### src/rtl/cdr_rx_seq_if.sv
// Bit-stream input and MAC-side output bundle of the CDR receive sequencer.
// The sequencer takes the slave view; the CDR/MAC environment takes the master view.
interface cdr_rx_seq_if;
    logic       i_en;
    logic       i_data;
    logic       i_flag;
    logic       o_cdr_rst;
    logic       o_busy;
    logic [2:0] o_state;
    logic [6:0] o_len;
    logic       o_len_valid;
    logic [7:0] o_byte;
    logic       o_byte_valid;
    logic       o_done;
    logic       o_err;

    modport master (
        output i_en, i_data, i_flag,
        input  o_cdr_rst, o_busy, o_state, o_len, o_len_valid,
               o_byte, o_byte_valid, o_done, o_err
    );

    modport slave (
        input  i_en, i_data, i_flag,
        output o_cdr_rst, o_busy, o_state, o_len, o_len_valid,
               o_byte, o_byte_valid, o_done, o_err
    );
endinterface

### src/rtl/cdr_rx_seq.sv
// Receive sequencer: holds/releases the CDR, hunts preamble + SFD, captures the
// length field and delivers payload bytes; re-arms the CDR on timeout or framing error.
module cdr_rx_seq #(
    parameter int         RST_CYC = 4,
    parameter int         PRE_MIN = 24,
    parameter logic [7:0] SFD_VAL = 8'hA7,
    parameter int         SFD_WIN = 32,
    parameter int         TIMEOUT = 256
) (
    input  logic          i_clk,
    input  logic          i_rst,
    cdr_rx_seq_if.slave   io_rx
);
    localparam int ARM_W = $clog2(RST_CYC + 1);
    localparam int TMO_W = $clog2(TIMEOUT + 1);

    typedef enum logic [2:0] {
        S_IDLE = 3'd0,
        S_ARM  = 3'd1,
        S_PRE  = 3'd2,
        S_SFD  = 3'd3,
        S_LEN  = 3'd4,
        S_PAY  = 3'd5,
        S_DONE = 3'd6
    } state_t;

    state_t           r_state;
    state_t           w_nxt;

    logic [ARM_W-1:0] r_arm;
    logic [TMO_W-1:0] r_tmo;
    logic [7:0]       r_zc;
    logic [7:0]       r_sh;
    logic [7:0]       r_bc;
    logic [6:0]       r_nbytes;
    logic [6:0]       r_len;
    logic [7:0]       r_byte;
    logic             r_cdr_rst;
    logic             r_busy;
    logic             r_len_v;
    logic             r_byte_v;
    logic             r_done;
    logic             r_err;

    logic             w_act;
    logic             w_tmo;
    logic             w_bit;
    logic             w_chg;
    logic             w_byte_end;
    logic [7:0]       w_sh;
    logic [7:0]       w_zc_inc;
    logic [7:0]       w_bc_inc;
    logic [6:0]       w_nbytes_inc;
    logic             w_len_v;
    logic             w_byte_v;
    logic             w_err;

    // Bits are only consumed in the hunting/receiving states, and never on a
    // cycle already claimed by an enable drop or a timeout.
    assign w_act        = (r_state == S_PRE) || (r_state == S_SFD) ||
                          (r_state == S_LEN) || (r_state == S_PAY);
    assign w_tmo        = w_act && (r_tmo == TMO_W'(TIMEOUT - 1));
    assign w_bit        = w_act && io_rx.i_en && io_rx.i_flag && !w_tmo;
    assign w_sh         = {io_rx.i_data, r_sh[7:1]};
    assign w_zc_inc     = (r_zc == 8'hFF) ? r_zc : r_zc + 8'd1;
    assign w_bc_inc     = r_bc + 8'd1;
    assign w_byte_end   = (w_bc_inc == 8'd8);
    assign w_nbytes_inc = r_nbytes + 7'd1;
    assign w_chg        = (w_nxt != r_state);

    always_ff @(posedge i_clk or negedge i_rst) begin
        if (!i_rst) r_state <= S_IDLE;
        else        r_state <= w_nxt;
    end

    always_comb begin
        w_nxt = r_state;
        if (r_state != S_IDLE && !io_rx.i_en) begin
            w_nxt = S_IDLE;
        end else begin
            case (r_state)
                S_IDLE: if (io_rx.i_en) w_nxt = S_ARM;
                S_ARM:  if (r_arm == ARM_W'(RST_CYC - 1)) w_nxt = S_PRE;
                S_DONE: w_nxt = S_ARM;
                S_PRE: begin
                    if (w_tmo) w_nxt = S_ARM;
                    else if (w_bit && !io_rx.i_data && w_zc_inc == 8'(PRE_MIN))
                        w_nxt = S_SFD;
                end
                S_SFD: begin
                    if (w_tmo)                               w_nxt = S_ARM;
                    else if (w_bit && w_sh == SFD_VAL)        w_nxt = S_LEN;
                    else if (w_bit && w_bc_inc == 8'(SFD_WIN)) w_nxt = S_ARM;
                end
                S_LEN: begin
                    if (w_tmo) w_nxt = S_ARM;
                    else if (w_bit && w_byte_end)
                        w_nxt = (w_sh[6:0] == 7'd0) ? S_ARM : S_PAY;
                end
                S_PAY: begin
                    if (w_tmo) w_nxt = S_ARM;
                    else if (w_bit && w_byte_end && w_nbytes_inc == r_len)
                        w_nxt = S_DONE;
                end
                default: w_nxt = S_IDLE;
            endcase
        end
    end

    always_comb begin
        w_len_v  = 1'b0;
        w_byte_v = 1'b0;
        w_err    = 1'b0;
        if (w_bit && w_byte_end) begin
            w_len_v  = (r_state == S_LEN);
            w_byte_v = (r_state == S_PAY);
        end
        if (io_rx.i_en) begin
            w_err = (w_tmo && (r_state == S_LEN || r_state == S_PAY)) ||
                    (w_len_v && w_sh[6:0] == 7'd0);
        end
    end

    always_ff @(posedge i_clk or negedge i_rst) begin
        if (!i_rst) begin
            r_arm     <= '0;
            r_tmo     <= '0;
            r_zc      <= '0;
            r_sh      <= '0;
            r_bc      <= '0;
            r_nbytes  <= '0;
            r_len     <= '0;
            r_byte    <= '0;
            r_cdr_rst <= 1'b0;
            r_busy    <= 1'b0;
            r_len_v   <= 1'b0;
            r_byte_v  <= 1'b0;
            r_done    <= 1'b0;
            r_err     <= 1'b0;
        end else begin
            r_arm <= (r_state == S_ARM && !w_chg) ? r_arm + ARM_W'(1) : '0;
            r_tmo <= (w_chg || io_rx.i_flag || !w_act) ? '0 : r_tmo + TMO_W'(1);

            if (r_state == S_PRE && !w_chg) begin
                if (w_bit) r_zc <= io_rx.i_data ? 8'd0 : w_zc_inc;
            end else begin
                r_zc <= '0;
            end

            // Any state change drops a partially assembled byte.
            if (w_chg) begin
                r_sh <= '0;
                r_bc <= '0;
            end else if (w_bit && r_state != S_PRE) begin
                r_sh <= w_sh;
                r_bc <= (r_state != S_SFD && w_byte_end) ? 8'd0 : w_bc_inc;
            end

            if (r_state == S_PAY && !w_chg) begin
                if (w_byte_v) r_nbytes <= w_nbytes_inc;
            end else begin
                r_nbytes <= '0;
            end

            if (w_len_v)  r_len  <= w_sh[6:0];
            if (w_byte_v) r_byte <= w_sh;

            r_cdr_rst <= (w_nxt != S_IDLE) && (w_nxt != S_ARM);
            r_busy    <= (w_nxt != S_IDLE);
            r_len_v   <= w_len_v;
            r_byte_v  <= w_byte_v;
            r_done    <= (w_nxt == S_DONE);
            r_err     <= w_err;
        end
    end

    assign io_rx.o_state      = r_state;
    assign io_rx.o_cdr_rst    = r_cdr_rst;
    assign io_rx.o_busy       = r_busy;
    assign io_rx.o_len        = r_len;
    assign io_rx.o_len_valid  = r_len_v;
    assign io_rx.o_byte       = r_byte;
    assign io_rx.o_byte_valid = r_byte_v;
    assign io_rx.o_done       = r_done;
    assign io_rx.o_err        = r_err;
endmodule

### src/flat_wrapper.sv
// flat-port wrapper written by rule: the top's interface ports become plain ports
module cdr_rx_seq_flat 
#(
    parameter int         RST_CYC = 4,
    parameter int         PRE_MIN = 24,
    parameter logic [7:0] SFD_VAL = 8'hA7,
    parameter int         SFD_WIN = 32,
    parameter int         TIMEOUT = 256
)
  (i_clk, i_rst, io_rx_i_en, io_rx_i_data, io_rx_i_flag, io_rx_o_cdr_rst, io_rx_o_busy, io_rx_o_state, io_rx_o_len, io_rx_o_len_valid, io_rx_o_byte, io_rx_o_byte_valid, io_rx_o_done, io_rx_o_err);
  cdr_rx_seq_if io_rx_i ();
  input  logic i_clk;
  input  logic i_rst;
  input wire logic [$bits(io_rx_i.i_en)-1:0] io_rx_i_en;
  input wire logic [$bits(io_rx_i.i_data)-1:0] io_rx_i_data;
  input wire logic [$bits(io_rx_i.i_flag)-1:0] io_rx_i_flag;
  output wire logic [$bits(io_rx_i.o_cdr_rst)-1:0] io_rx_o_cdr_rst;
  output wire logic [$bits(io_rx_i.o_busy)-1:0] io_rx_o_busy;
  output wire logic [$bits(io_rx_i.o_state)-1:0] io_rx_o_state;
  output wire logic [$bits(io_rx_i.o_len)-1:0] io_rx_o_len;
  output wire logic [$bits(io_rx_i.o_len_valid)-1:0] io_rx_o_len_valid;
  output wire logic [$bits(io_rx_i.o_byte)-1:0] io_rx_o_byte;
  output wire logic [$bits(io_rx_i.o_byte_valid)-1:0] io_rx_o_byte_valid;
  output wire logic [$bits(io_rx_i.o_done)-1:0] io_rx_o_done;
  output wire logic [$bits(io_rx_i.o_err)-1:0] io_rx_o_err;
  assign io_rx_i.i_en = io_rx_i_en;
  assign io_rx_i.i_data = io_rx_i_data;
  assign io_rx_i.i_flag = io_rx_i_flag;
  assign io_rx_o_cdr_rst = io_rx_i.o_cdr_rst;
  assign io_rx_o_busy = io_rx_i.o_busy;
  assign io_rx_o_state = io_rx_i.o_state;
  assign io_rx_o_len = io_rx_i.o_len;
  assign io_rx_o_len_valid = io_rx_i.o_len_valid;
  assign io_rx_o_byte = io_rx_i.o_byte;
  assign io_rx_o_byte_valid = io_rx_i.o_byte_valid;
  assign io_rx_o_done = io_rx_i.o_done;
  assign io_rx_o_err = io_rx_i.o_err;
  cdr_rx_seq #(.RST_CYC(RST_CYC), .PRE_MIN(PRE_MIN), .SFD_VAL(SFD_VAL), .SFD_WIN(SFD_WIN), .TIMEOUT(TIMEOUT)) u_core (.i_clk(i_clk), .i_rst(i_rst), .io_rx(io_rx_i));
endmodule
### config.mk
export PLATFORM = ihp-sg13g2
export DESIGN_NAME = cdr_rx_seq_flat
export DESIGN_NICKNAME = d
export VERILOG_FILES = /design/src/rtl/cdr_rx_seq_if.sv /design/src/rtl/cdr_rx_seq.sv /design/src/flat_wrapper.sv
export SDC_FILE = /design/constraint.sdc
export NUM_CORES = 1
export LEC_CHECK = 0
export BUFFER_PORTS_ARGS = -buffer_cell sg13g2_buf_2
export CORE_MARGIN = 25
export CORE_UTILIZATION = 40
export CTS_BUF_LIST = sg13g2_buf_4 sg13g2_buf_8
export DETAILED_ROUTE_END_ITERATION = 10
export PLACE_DENSITY_LB_ADDON = 0.12
export SYNTH_ARGS = -nofsm -noshare
export SYNTH_HDL_FRONTEND = slang
export SYNTH_SLANG_ARGS = --single-unit
### constraint.sdc
create_clock -name i_clk -period 3.29 [get_ports i_clk]
set_input_delay 0.329 -clock i_clk [delete_from_list [all_inputs] [get_ports i_clk]]
set_output_delay 0.329 -clock i_clk [all_outputs]
set_load 0.02 [all_outputs]
==> key figures, run 1 <==
Clock network
  • TritonCTS buffer count: 17
  • Reg clk slew, reported paths: 0.03 ns
  • Cts hold-fix bufs: 0
  • Clk sinks: 66
  • H-tree depth: 4
  • Skew-Pair Late Insertion Delay: 0.34 ns
  • Root Driver: buf_4
  • TritonCTS clock tree: done
  • Post-CTS resize count: 0
  • Post-CTS setup buffer count: 0
  • Maximum root-to-sink buffer count: 2

Final layout
  • Antenna Diode Count: 0
  • Fraction of layout cells with a size suffix above 1: 12.33%
  • Area added between synthesis and finish: 11.45%
  • Final Cell Area: 7063 um2
  • Area occupied by registers: 3233 um2
  • Multi-input gate area: 2874 um2
  • Finished Layout Cells: 430
  • Final net count: 423
  • FILL cells: 913

Power and ir drop
  • Switch share: 20.04%
  • Logic pwr share: 9.5%
  • Sequential share of power: 58.2%
  • Max VDD drop: 2764 uV
  • Pleak: 536.1 nW
  • Int Power: 1.547 mW
  • P per Cell Area: 274.0 nW/um2
  • Sw power: 0.3878 mW
  • Clk pwr share: 32.3%

Synth
  • Syn Area/Cell: 17.51 um2
  • Post-synth cell types: 36
  • Synth top area cells: dfrbpq_1, mux2_1, nor3_1
  • Sequential area share after synthesis: 51.02%
  • Most frequent cell after synthesis: dfrbpq_1
  • Yosys top cell area share: 51.02%
  • Synth Warn #: 1
  • Gate Count Post-Synth: 362
  • Primary FF master, synth: dfrbpq_1
  • Seq cells post-synth: 66
  • Syn_nets: 367
  • Synth Cell Area: 6338 um2
  • Most frequent cells after synthesis: dfrbpq_1, nand2_1, nor3_1
  • Largest area contributor in the synthesized netlist: dfrbpq_1

Route
  • Post-Route WL: 11440 um
  • Vias per Instance: 6.330
  • Final antenna-violating net count: 0
  • Routed wl Metal3: 5198 um
  • Router iterations before antenna repair: 4
  • Metal2 WL: 6105 um
  • Initial DRC count: 119
  • Residual DRC: 0
  • Vias: 2722
  • Metal4 wirelength from detailed routing: 138 um
  • Routed WL per cell: 26.61 um

STA
  • Hold Violations, Final: 0
  • Worst-Margin Slew: 0.5481 ns
  • Fin Clk Skew: 0.006142 ns
  • RSZ-0062 raised after global routing: false
  • Slew Viols, Final: 0
  • Relative slew slack: 78.14%
  • # setup viols final: 0
  • Fin crit period: 2.132 ns
  • Max-fanout violation count: 1
  • F_max: 0.4690 GHz
  • Period utilisation layout: 64.81%
  • Setup TNS: 0 ns

GRT
  • Initial antenna violation count: 0
  • Overflow after GRT: 0
  • First-pass GRT wire length: 18860 um
  • Overall Global Routing Usage: 5.281%
  • Vias in the first global route: 2951
  • Maximum number of pins on one net before global-route repair: 17

Die
  • Core area: 15150 um2
  • IO Count: 29
  • Chip Width: 175.9 um
  • Die height: 175.9 um
  • Initial Util: 41.82%
  • Well Taps: 0
  • # rows: 32
  • Die area: 30930 um2

Placement
  • Dpl cells: 399
  • Port buffer count: 28
  • Hpwl dp: 8522 um
  • GP Congestion: 0.4907
  • Placed Instance Area: 6595 um2

Job
  • MaxCap Viol Count: 0

Setup path
  • Launching element type of the critical path: register
  • RR Startpoint: u_core.r_tmo[0]
  • WP data required: 3.50 ns
  • FF-to-FF path depth: 8
  • Worst Setup SP: u_core.r_tmo[0]
  • RR Endpoint: u_core.r_bc[2]
  • CP Max Fanout: 8
  • Setup CP Type: register to register
  • Worst EP arrival: 2.34 ns
  • Setup crit end kind: register
  • Worst R2R Setup Slack: 1.16 ns

Outcome
  • Status: finished, violations left
  • Failing checks: max-fanout violations

Worst hold path
  • Hold crit path type: primary input to async pin
[per-layer routing]
metal	track usage (%)	share of wire [%]
Metal5	0	0
Metal4	0	1.2
Metal3	8.854	45
Metal2	12.66	53
[how the worst max path moves through the flow]
stage | depth (start not counted) | to
floorplan | 10 | u_core.r_bc[0]
global placement | 9 | u_core.r_bc[2]
detailed placement | 9 | u_core.r_bc[7]
CTS | 8 | u_core.r_bc[7]
global route | 8 | u_core.r_bc[0]
finish | 8 | u_core.r_bc[2]
[final cells by class]
type	instances	area share (%)
flip-flops and latches	66	45.77
multi-input cells	270	40.69
repair buffers	51	5.959
clock buffers	17	5.548
clock inverters	14	1.079
inverters	12	0.9504
[sequential cells by signal, indices dropped and copies added (netlist names), 3 cells and up]
name and count:
u_core.r_zc 8, u_core.io_rx.o_byte 8, u_core.r_nbytes 7, u_core.r_bc 8, u_core.r_arm 3, u_core.r_tmo 9
u_core.r_sh 7, u_core.io_rx.o_len 7, u_core.io_rx.o_state 3
[cells by family (layout without fill, tap and decap cells)]
logic type | count (synthesis) | after routing | synth area share [%]
xor gates and xnor gates | 30 | 30 | 6.871
muxes | 14 | 14 | 4.008
and+or+nand+nor | 172 | 172 | 25.48
buffers and inverters | 26 | 94 | 3.636
DFF | 66 | 66 | 51.02
AOI/OAI and AO/OA | 54 | 54 | 8.988
[stage by stage]
stage	power (mW)	worst slack (ns)	utilization (%)	hold WS (ns)
6_report	1.936	1.158	46.61	0.2196
5_1_grt	2.005	0.9346	46.61	0.2103
4_1_cts	1.954	1.134	46.61	0.2076
3_5_place_dp	1.325	1.138	43.52	0.2923
3_3_place_gp	1.325	1.234	43.52	0.2886
2_1_floorplan	1.261	1.716	-	0.2733
[placed cells by master, fill, tap and decap left out, drive strengths merged, types with 10 or more instances in the layout]
cell	instances
xor2	14
a21oi	21
nor3	28
xnor2	16
dfrbpq	66
buf	68
nand2	29
inv	26
o21ai	15
and2	13
mux2	14
nand2b	10
nand3	16
nor2b	11
nor2	26
[power groups by stage]
| stage | clock network, mW | registers [mW] | logic, mW |
|---|---|---|---|
| global placement | 0 | 1.14 | 0.187 |
| finish | 0.625 | 1.13 | 0.185 |
| CTS | 0.640 | 1.13 | 0.189 |
| detailed placement | 0 | 1.14 | 0.187 |
| global route | 0.671 | 1.13 | 0.207 |
| floorplan | 0 | 1.14 | 0.119 |
[worst max-delay path, stage by stage (launching register included)]
cell and delay (ns):
dfrbpq_1 0.22, and4_1 0.24, nand4_1 0.38, nand2_1 0.10, or4_1 0.10, nand3b_1 0.13
a221oi_1 0.48, buf_1 0.27, nor3_1 0.08
No activity file was read; power rests on OpenSTA's default activity.
==> inputs of run 2 (changes only) <==
clock period = 2.2 ns   (was 3.29 ns; I/O delays follow)
==> run 2 against run 1 <==
Register-to-register slack worse by 0.89 ns. Utilization up 0.26 points. Sequential power up 49%. Highest routed layer is now Metal5. Clock power up 50%. Critical path depth unchanged. Maximum frequency up 11%. Cell area up 0.57%. Via count up 2.7%. Global-route usage up 0.11 points. Worst hold slack worse by 0.12 ns. Die area unchanged. Critical endpoint is now u_core.r_sh[6]. Non-clock buffer count up 5. The run still ends with max-fanout violations unresolved. Critical path type unchanged.
==> key figures, run 2 (synthesis gave the netlist of run 1 again) <==
Outcome
  • Status: finished, violations left
  • Failing checks: max-fanout violations

Die
  • # rows: 32 (unchanged)
  • Die area: 30930 um2 (unchanged)
  • Initial Util: 41.82% (unchanged)
  • Chip Width: 175.9 um (unchanged)
  • Well Taps: 0 (unchanged)
  • IO Count: 29 (unchanged)
  • Die height: 175.9 um (unchanged)
  • Core area: 15150 um2 (unchanged)

Final layout
  • Commonest non-fill, non-tap cells in the layout: dfrbpq_1, buf_2, nand2_1, nor3_1, buf_1
  • Largest register FFs: 9 (unchanged)
  • Most common cell after layout, fill and taps aside: dfrbpq_1
  • Top reg by flops: u_core.r_tmo
  • Final net count: 428 (+1.2%)
  • Fraction of layout cells with a size suffix above 1: 12.64% (+0.32 points)
  • Multi-input gate area: 2874 um2 (unchanged)
  • Final core area utilization: 46.88% (+0.26 points)
  • Antenna Diode Count: 0 (unchanged)
  • Final Cell Area: 7103 um2 (+0.57%)
  • Area occupied by registers: 3233 um2 (unchanged)
  • FILL cells: 947 (+3.7%)
  • Finished Layout Cells: 435 (+1.2%)
  • Area added between synthesis and finish: 12.08%

STA
  • Final worst slack: 0.2702 ns (-0.8874 ns)
  • Max-fanout violation count: 1 (unchanged)
  • Relative slew slack: 84.59% (+6.5 points)
  • # setup viols final: 0 (unchanged)
  • F_max: 0.5182 GHz (+11%)
  • Fin Clk Skew: 0.006035 ns (-0.0001077 ns)
  • RSZ-0062 raised after global routing: false
  • Setup TNS: 0 ns (unchanged)
  • Hold Violations, Final: 0 (unchanged)
  • Period utilisation layout: 87.72% (+23 points)
  • Fin crit period: 1.930 ns (-0.2026 ns)
  • Slew Viols, Final: 0 (unchanged)
  • Worst-Margin Slew: 0.3863 ns (-0.1619 ns)
  • Worst hold slack: 0.09762 ns (-0.1220 ns)

GRT
  • First-pass GRT wire length: 18940 um (+0.46%)
  • Overflow after GRT: 0 (unchanged)
  • Overall Global Routing Usage: 5.391% (+0.11 points)
  • Initial antenna violation count: 0 (unchanged)
  • Vias in the first global route: 2944 (-0.24%)
  • Maximum number of pins on one net before global-route repair: 17 (unchanged)

Power and ir drop
  • Max VDD drop: 4590 uV (+66%)
  • P per Cell Area: 409.4 nW/um2 (+49%)
  • Sequential share of power: 57.9% (-0.3 points)
  • Int Power: 2.318 mW (+50%)
  • Switch share: 20.29% (+0.25 points)
  • Clk pwr share: 32.3% (about the same)
  • Final total power: 2.908 mW (+50%)
  • Logic pwr share: 9.8% (+0.3 points)
  • Sw power: 0.5900 mW (+52%)
  • Pleak: 526.2 nW (-1.9%)

Placement
  • Setup Slack @ Placement: 0.2689 ns (-0.8691 ns)
  • Dpl cells: 404 (+1.3%)
  • Port buffer count: 28 (unchanged)
  • GP Congestion: 0.4881 (-0.53%)
  • Hpwl dp: 8574 um (+0.62%)
  • Placed Instance Area: 6635 um2 (+0.61%)

Route
  • Final antenna-violating net count: 0 (unchanged)
  • Router iterations before antenna repair: 4 (unchanged)
  • Metal2 WL: 6136 um (+0.51%)
  • Metal4 wirelength from detailed routing: 308 um (+120%)
  • Routed wl Metal3: 5123 um (-1.4%)
  • Initial DRC count: 186 (+56%)
  • Routed WL per cell: 26.63 um (about the same)
  • Post-Route WL: 11580 um (+1.2%)
  • Vias: 2796 (+2.7%)
  • Vias per Instance: 6.428 (+1.5%)
  • Residual DRC: 0 (unchanged)

Clock network
  • TritonCTS buffer count: 17 (unchanged)
  • TritonCTS clock tree: done
  • Root Driver: buf_4
  • Post-CTS resize count: 0 (unchanged)
  • Cts hold-fix bufs: 0 (unchanged)
  • Post-CTS setup buffer count: 0 (unchanged)
  • Maximum root-to-sink buffer count: 2 (unchanged)
  • Reg clk slew, reported paths: 0.03 ns (about the same)
  • Skew-Pair Late Insertion Delay: 0.34 ns (about the same)
  • Clk sinks: 66 (unchanged)
  • H-tree depth: 4 (unchanged)

Worst hold path
  • Hold Path Origin: io_rx_i_en
  • Hold crit path type: primary input to register

Setup path
  • WP data required: 2.42 ns (-1.08 ns)
  • CP Max Fanout: 8 (unchanged)
  • Launching element type of the critical path: register
  • Worst Setup SP: u_core.io_rx.o_state[1]
  • Setup CP Type: register to register
  • RR Startpoint: u_core.io_rx.o_state[1]
  • Setup crit end kind: register
  • Worst EP arrival: 2.15 ns (-0.19 ns)

Job
  • MaxCap Viol Count: 0 (unchanged)
[run 2: changes by cell type in the layout (fill, tap and decap cells not counted)]
cell,previous run,this run
buf_1,23,26
buf_2,28,30
[run 2: worst max-delay path: stages, from the launching register on]
cell	delay, ns
dfrbpq_1	0.23
xor2_1	0.20
nand3_1	0.21
nor4_2	0.26
or4_1	0.14
nand3b_1	0.12
a221oi_1	0.32
buf_1	0.24
nor3_1	0.09
[run 2: cell type report]
type / count / area share (%)
Sequential cell: 66 / 45.52
Inverter: 12 / 0.9451
Clock buffer: 17 / 5.517
Clock inverter: 14 / 1.073
Multi-Input combinational cell: 270 / 40.46
Timing Repair Buffer: 56 / 6.488
[run 2: metal layers]
layer	track usage, %	up-vias	part of all wire [%]
Metal4	0.07195	2	2.7
Metal1	-	1458	-
Metal2	13.74	1273	53
Metal5	0	-	0.11
Metal3	8.349	63	44
[run 2: worst paths after layout]
| kind | endpoint | slack, ns | cells past startpoint |
|---|---|---|---|
| setup / recovery | u_core.r_sh[6] | 0.27 | 8 |
| min in group asynchronous | u_core.r_tmo[4] | 0.11 | 1 |
| hold reg to reg | u_core.io_rx.o_byte[7] | 0.30 | 2 |
| setup reg to reg | u_core.r_sh[6] | 0.27 | 8 |
| hold / removal | u_core.io_rx.o_state[2] | 0.1 | 3 |
| max in group asynchronous | u_core.r_nbytes[0] | 1.50 | 4 |
[run 2: power by group through the flow]
stage          Sequential (mW)  Combinational, mW  Clock, mW
6_report                  1.68              0.285      0.940
5_1_grt                   1.68              0.314       1.02
4_1_cts                   1.68              0.287      0.963
3_5_place_dp              1.70              0.285          0
3_3_place_gp              1.70              0.283          0
2_1_floorplan             1.71              0.178          0
==> inputs of run 3 (changes only) <==
--- a/config.mk
+++ b/config.mk
@@ -13,2 +13,3 @@
 export PLACE_DENSITY_LB_ADDON = 0.12
+export REMOVE_ABC_BUFFERS = 1
 export SYNTH_ARGS = -nofsm -noshare
--- a/constraint.sdc
+++ b/constraint.sdc
@@ -3,2 +3,2 @@
 set_output_delay 0.22 -clock i_clk [all_outputs]
-set_load 0.02 [all_outputs]
+set_load 0.005 [all_outputs]
==> run 3 against run 2 <==
Maximum frequency increased by 4.3%. The run still ends with max-fanout violations unresolved. Clock skew decreased by 0.0026 ns. Sequential power about the same. Die area unchanged. Critical endpoint is now u_core.r_bc[4]. Global-route usage decreased by 0.26 points. Worst hold slack improved by 0.022 ns. Utilization increased by 0.13 points. Flip-flop and latch count unchanged. Power decreased by 1.4%.
==> key figures, run 3 (synthesis gave the netlist of run 1 again) <==
Route
  • Initial DRC count: 156 (-16%)
  • Final antenna-violating net count: 0 (unchanged)
  • Uppermost routed layer: Metal4
  • Vias per Instance: 6.247 (-2.8%)
  • Residual DRC: 0 (unchanged)
  • Routed WL per cell: 25.20 um (-5.3%)
  • Router iterations before antenna repair: 4 (unchanged)
  • Vias: 2736 (-2.1%)
  • Routed wl Metal3: 5162 um (+0.76%)
  • Metal2 WL: 5628 um (-8.3%)
  • Post-Route WL: 11040 um (-4.7%)
  • Metal4 wirelength from detailed routing: 247 um (-20%)

Clock network
  • Maximum root-to-sink buffer count: 2 (unchanged)
  • Root Driver: buf_4
  • Clk sinks: 66 (unchanged)
  • Post-CTS setup buffer count: 0 (unchanged)
  • Reg clk slew, reported paths: 0.03 ns (about the same)
  • H-tree depth: 4 (unchanged)
  • TritonCTS clock tree: done
  • TritonCTS buffer count: 17 (unchanged)
  • Post-CTS resize count: 0 (unchanged)
  • Cts hold-fix bufs: 0 (unchanged)
  • Skew-Pair Late Insertion Delay: 0.33 ns (about the same)

GRT
  • Maximum number of pins on one net before global-route repair: 17 (unchanged)
  • Initial antenna violation count: 0 (unchanged)
  • Overall Global Routing Usage: 5.129% (-0.26 points)
  • Vias in the first global route: 2938 (-0.20%)
  • Overflow after GRT: 0 (unchanged)
  • First-pass GRT wire length: 18240 um (-3.7%)

Setup path
  • Launching element type of the critical path: register
  • Worst EP arrival: 2.06 ns (-0.09 ns)
  • WP data required: 2.41 ns (about the same)
  • Setup crit end kind: register
  • CP Max Fanout: 8 (unchanged)
  • Setup CP Type: register to register

Final layout
  • Finished Layout Cells: 438 (+0.69%)
  • FILL cells: 923 (-2.5%)
  • Top reg by flops: u_core.r_tmo
  • Commonest non-fill, non-tap cells in the layout: dfrbpq_1, buf_1, buf_2, nand2_1, nor3_1
  • Multi-input gate area: 2874 um2 (unchanged)
  • Area added between synthesis and finish: 12.40%
  • Antenna Diode Count: 0 (unchanged)
  • Final core area utilization: 47.01% (+0.13 points)
  • Area occupied by registers: 3233 um2 (unchanged)
  • Fraction of layout cells with a size suffix above 1: 12.33% (-0.31 points)
  • Most common cell after layout, fill and taps aside: dfrbpq_1
  • Largest register FFs: 9 (unchanged)
  • Final net count: 431 (+0.70%)

STA
  • Fin crit period: 1.850 ns (-0.07967 ns)
  • Slew Viols, Final: 0 (unchanged)
  • Hold Violations, Final: 0 (unchanged)
  • Fin Clk Skew: 0.003400 ns (-0.002635 ns)
  • Setup TNS: 0 ns (unchanged)
  • Worst-Margin Slew: 0.3848 ns (-0.001477 ns)
  • Max-fanout violation count: 1 (unchanged)
  • Worst hold slack: 0.1199 ns (+0.02227 ns)
  • # setup viols final: 0 (unchanged)
  • F_max: 0.5405 GHz (+4.3%)
  • Relative slew slack: 84.65% (about the same)
  • RSZ-0062 raised after global routing: false
  • Period utilisation layout: 84.10% (-3.6 points)

Power and ir drop
  • Pleak: 527.6 nW (+0.28%)
  • Final total power: 2.866 mW (-1.4%)
  • P per Cell Area: 402.4 nW/um2 (-1.7%)
  • Max VDD drop: 5427 uV (+18%)

Placement
  • Port buffer count: 28 (unchanged)
  • Hpwl dp: 8424 um (-1.8%)
  • GP Congestion: 0.4900 (+0.39%)
  • Dpl cells: 407 (+0.74%)

Die
  • Well Taps: 0 (unchanged)
  • Die height: 175.9 um (unchanged)
  • Initial Util: 41.82% (unchanged)
  • IO Count: 29 (unchanged)
  • # rows: 32 (unchanged)
  • Core area: 15150 um2 (unchanged)
  • Chip Width: 175.9 um (unchanged)
  • Die area: 30930 um2 (unchanged)

Outcome
  • Failing checks: max-fanout violations
  • Status: finished, violations left

Worst hold path
  • Hold crit path type: primary input to register

Job
  • MaxCap Viol Count: 0 (unchanged)
[run 3: layout make-up]
| type | instances | share of cell area [%] |
|---|---|---|
| inverters | 12 | 0.9424 |
| clock inverters | 14 | 1.070 |
| flip-flops and latches | 66 | 45.39 |
| repair buffers | 59 | 6.750 |
| multi-input cells | 270 | 40.35 |
| clock buffers | 17 | 5.502 |
[run 3: path summary, 6_finish.rpt]
kind / start / cells past startpoint / slack [ns] / end
setup / recovery: u_core.io_rx.o_state[1] / 8 / 0.35 / u_core.r_bc[4]
hold / removal: io_rx_i_en / 3 / 0.12 / u_core.io_rx.o_state[2]
setup reg to reg: u_core.io_rx.o_state[1] / 8 / 0.35 / u_core.r_bc[4]
hold reg to reg: u_core.r_tmo[8] / 2 / 0.30 / u_core.r_tmo[8]
max in group asynchronous: i_rst / 3 / 1.64 / u_core.io_rx.o_busy
min in group asynchronous: i_rst / 2 / 0.26 / u_core.r_bc[0]
[run 3: power by group]
group          internal, mW  switching [mW]  total, mW
logic                0.0838           0.181      0.265
clock network         0.566           0.350      0.917
registers              1.67          0.0154       1.68
[run 3: layer usage]
metal | up-vias | track usage, %
Metal1 | 1461 | -
Metal2 | 1240 | 12.02
Metal3 | 35 | 8.820
Metal4 | 0 | 0
Metal5 | - | 0
[run 3: worst max-delay path, stage by stage, from the launching register on]
cell and delay (ns):
dfrbpq_1 0.23, xor2_1 0.20, nand3_1 0.19, nor4_2 0.27, or4_1 0.14, nand3b_1 0.14
a221oi_1 0.26, buf_1 0.22, nor4_1 0.08
[run 3: metrics by stage]
step / worst slack [ns] / area, um2
2_1_floorplan: 0.3970 / 6174
3_3_place_gp: 0.3392 / 6655
3_5_place_dp: 0.3225 / 6655
4_1_cts: 0.3175 / 7123
5_1_grt: 0.1652 / 7123
6_report: 0.3499 / 7123
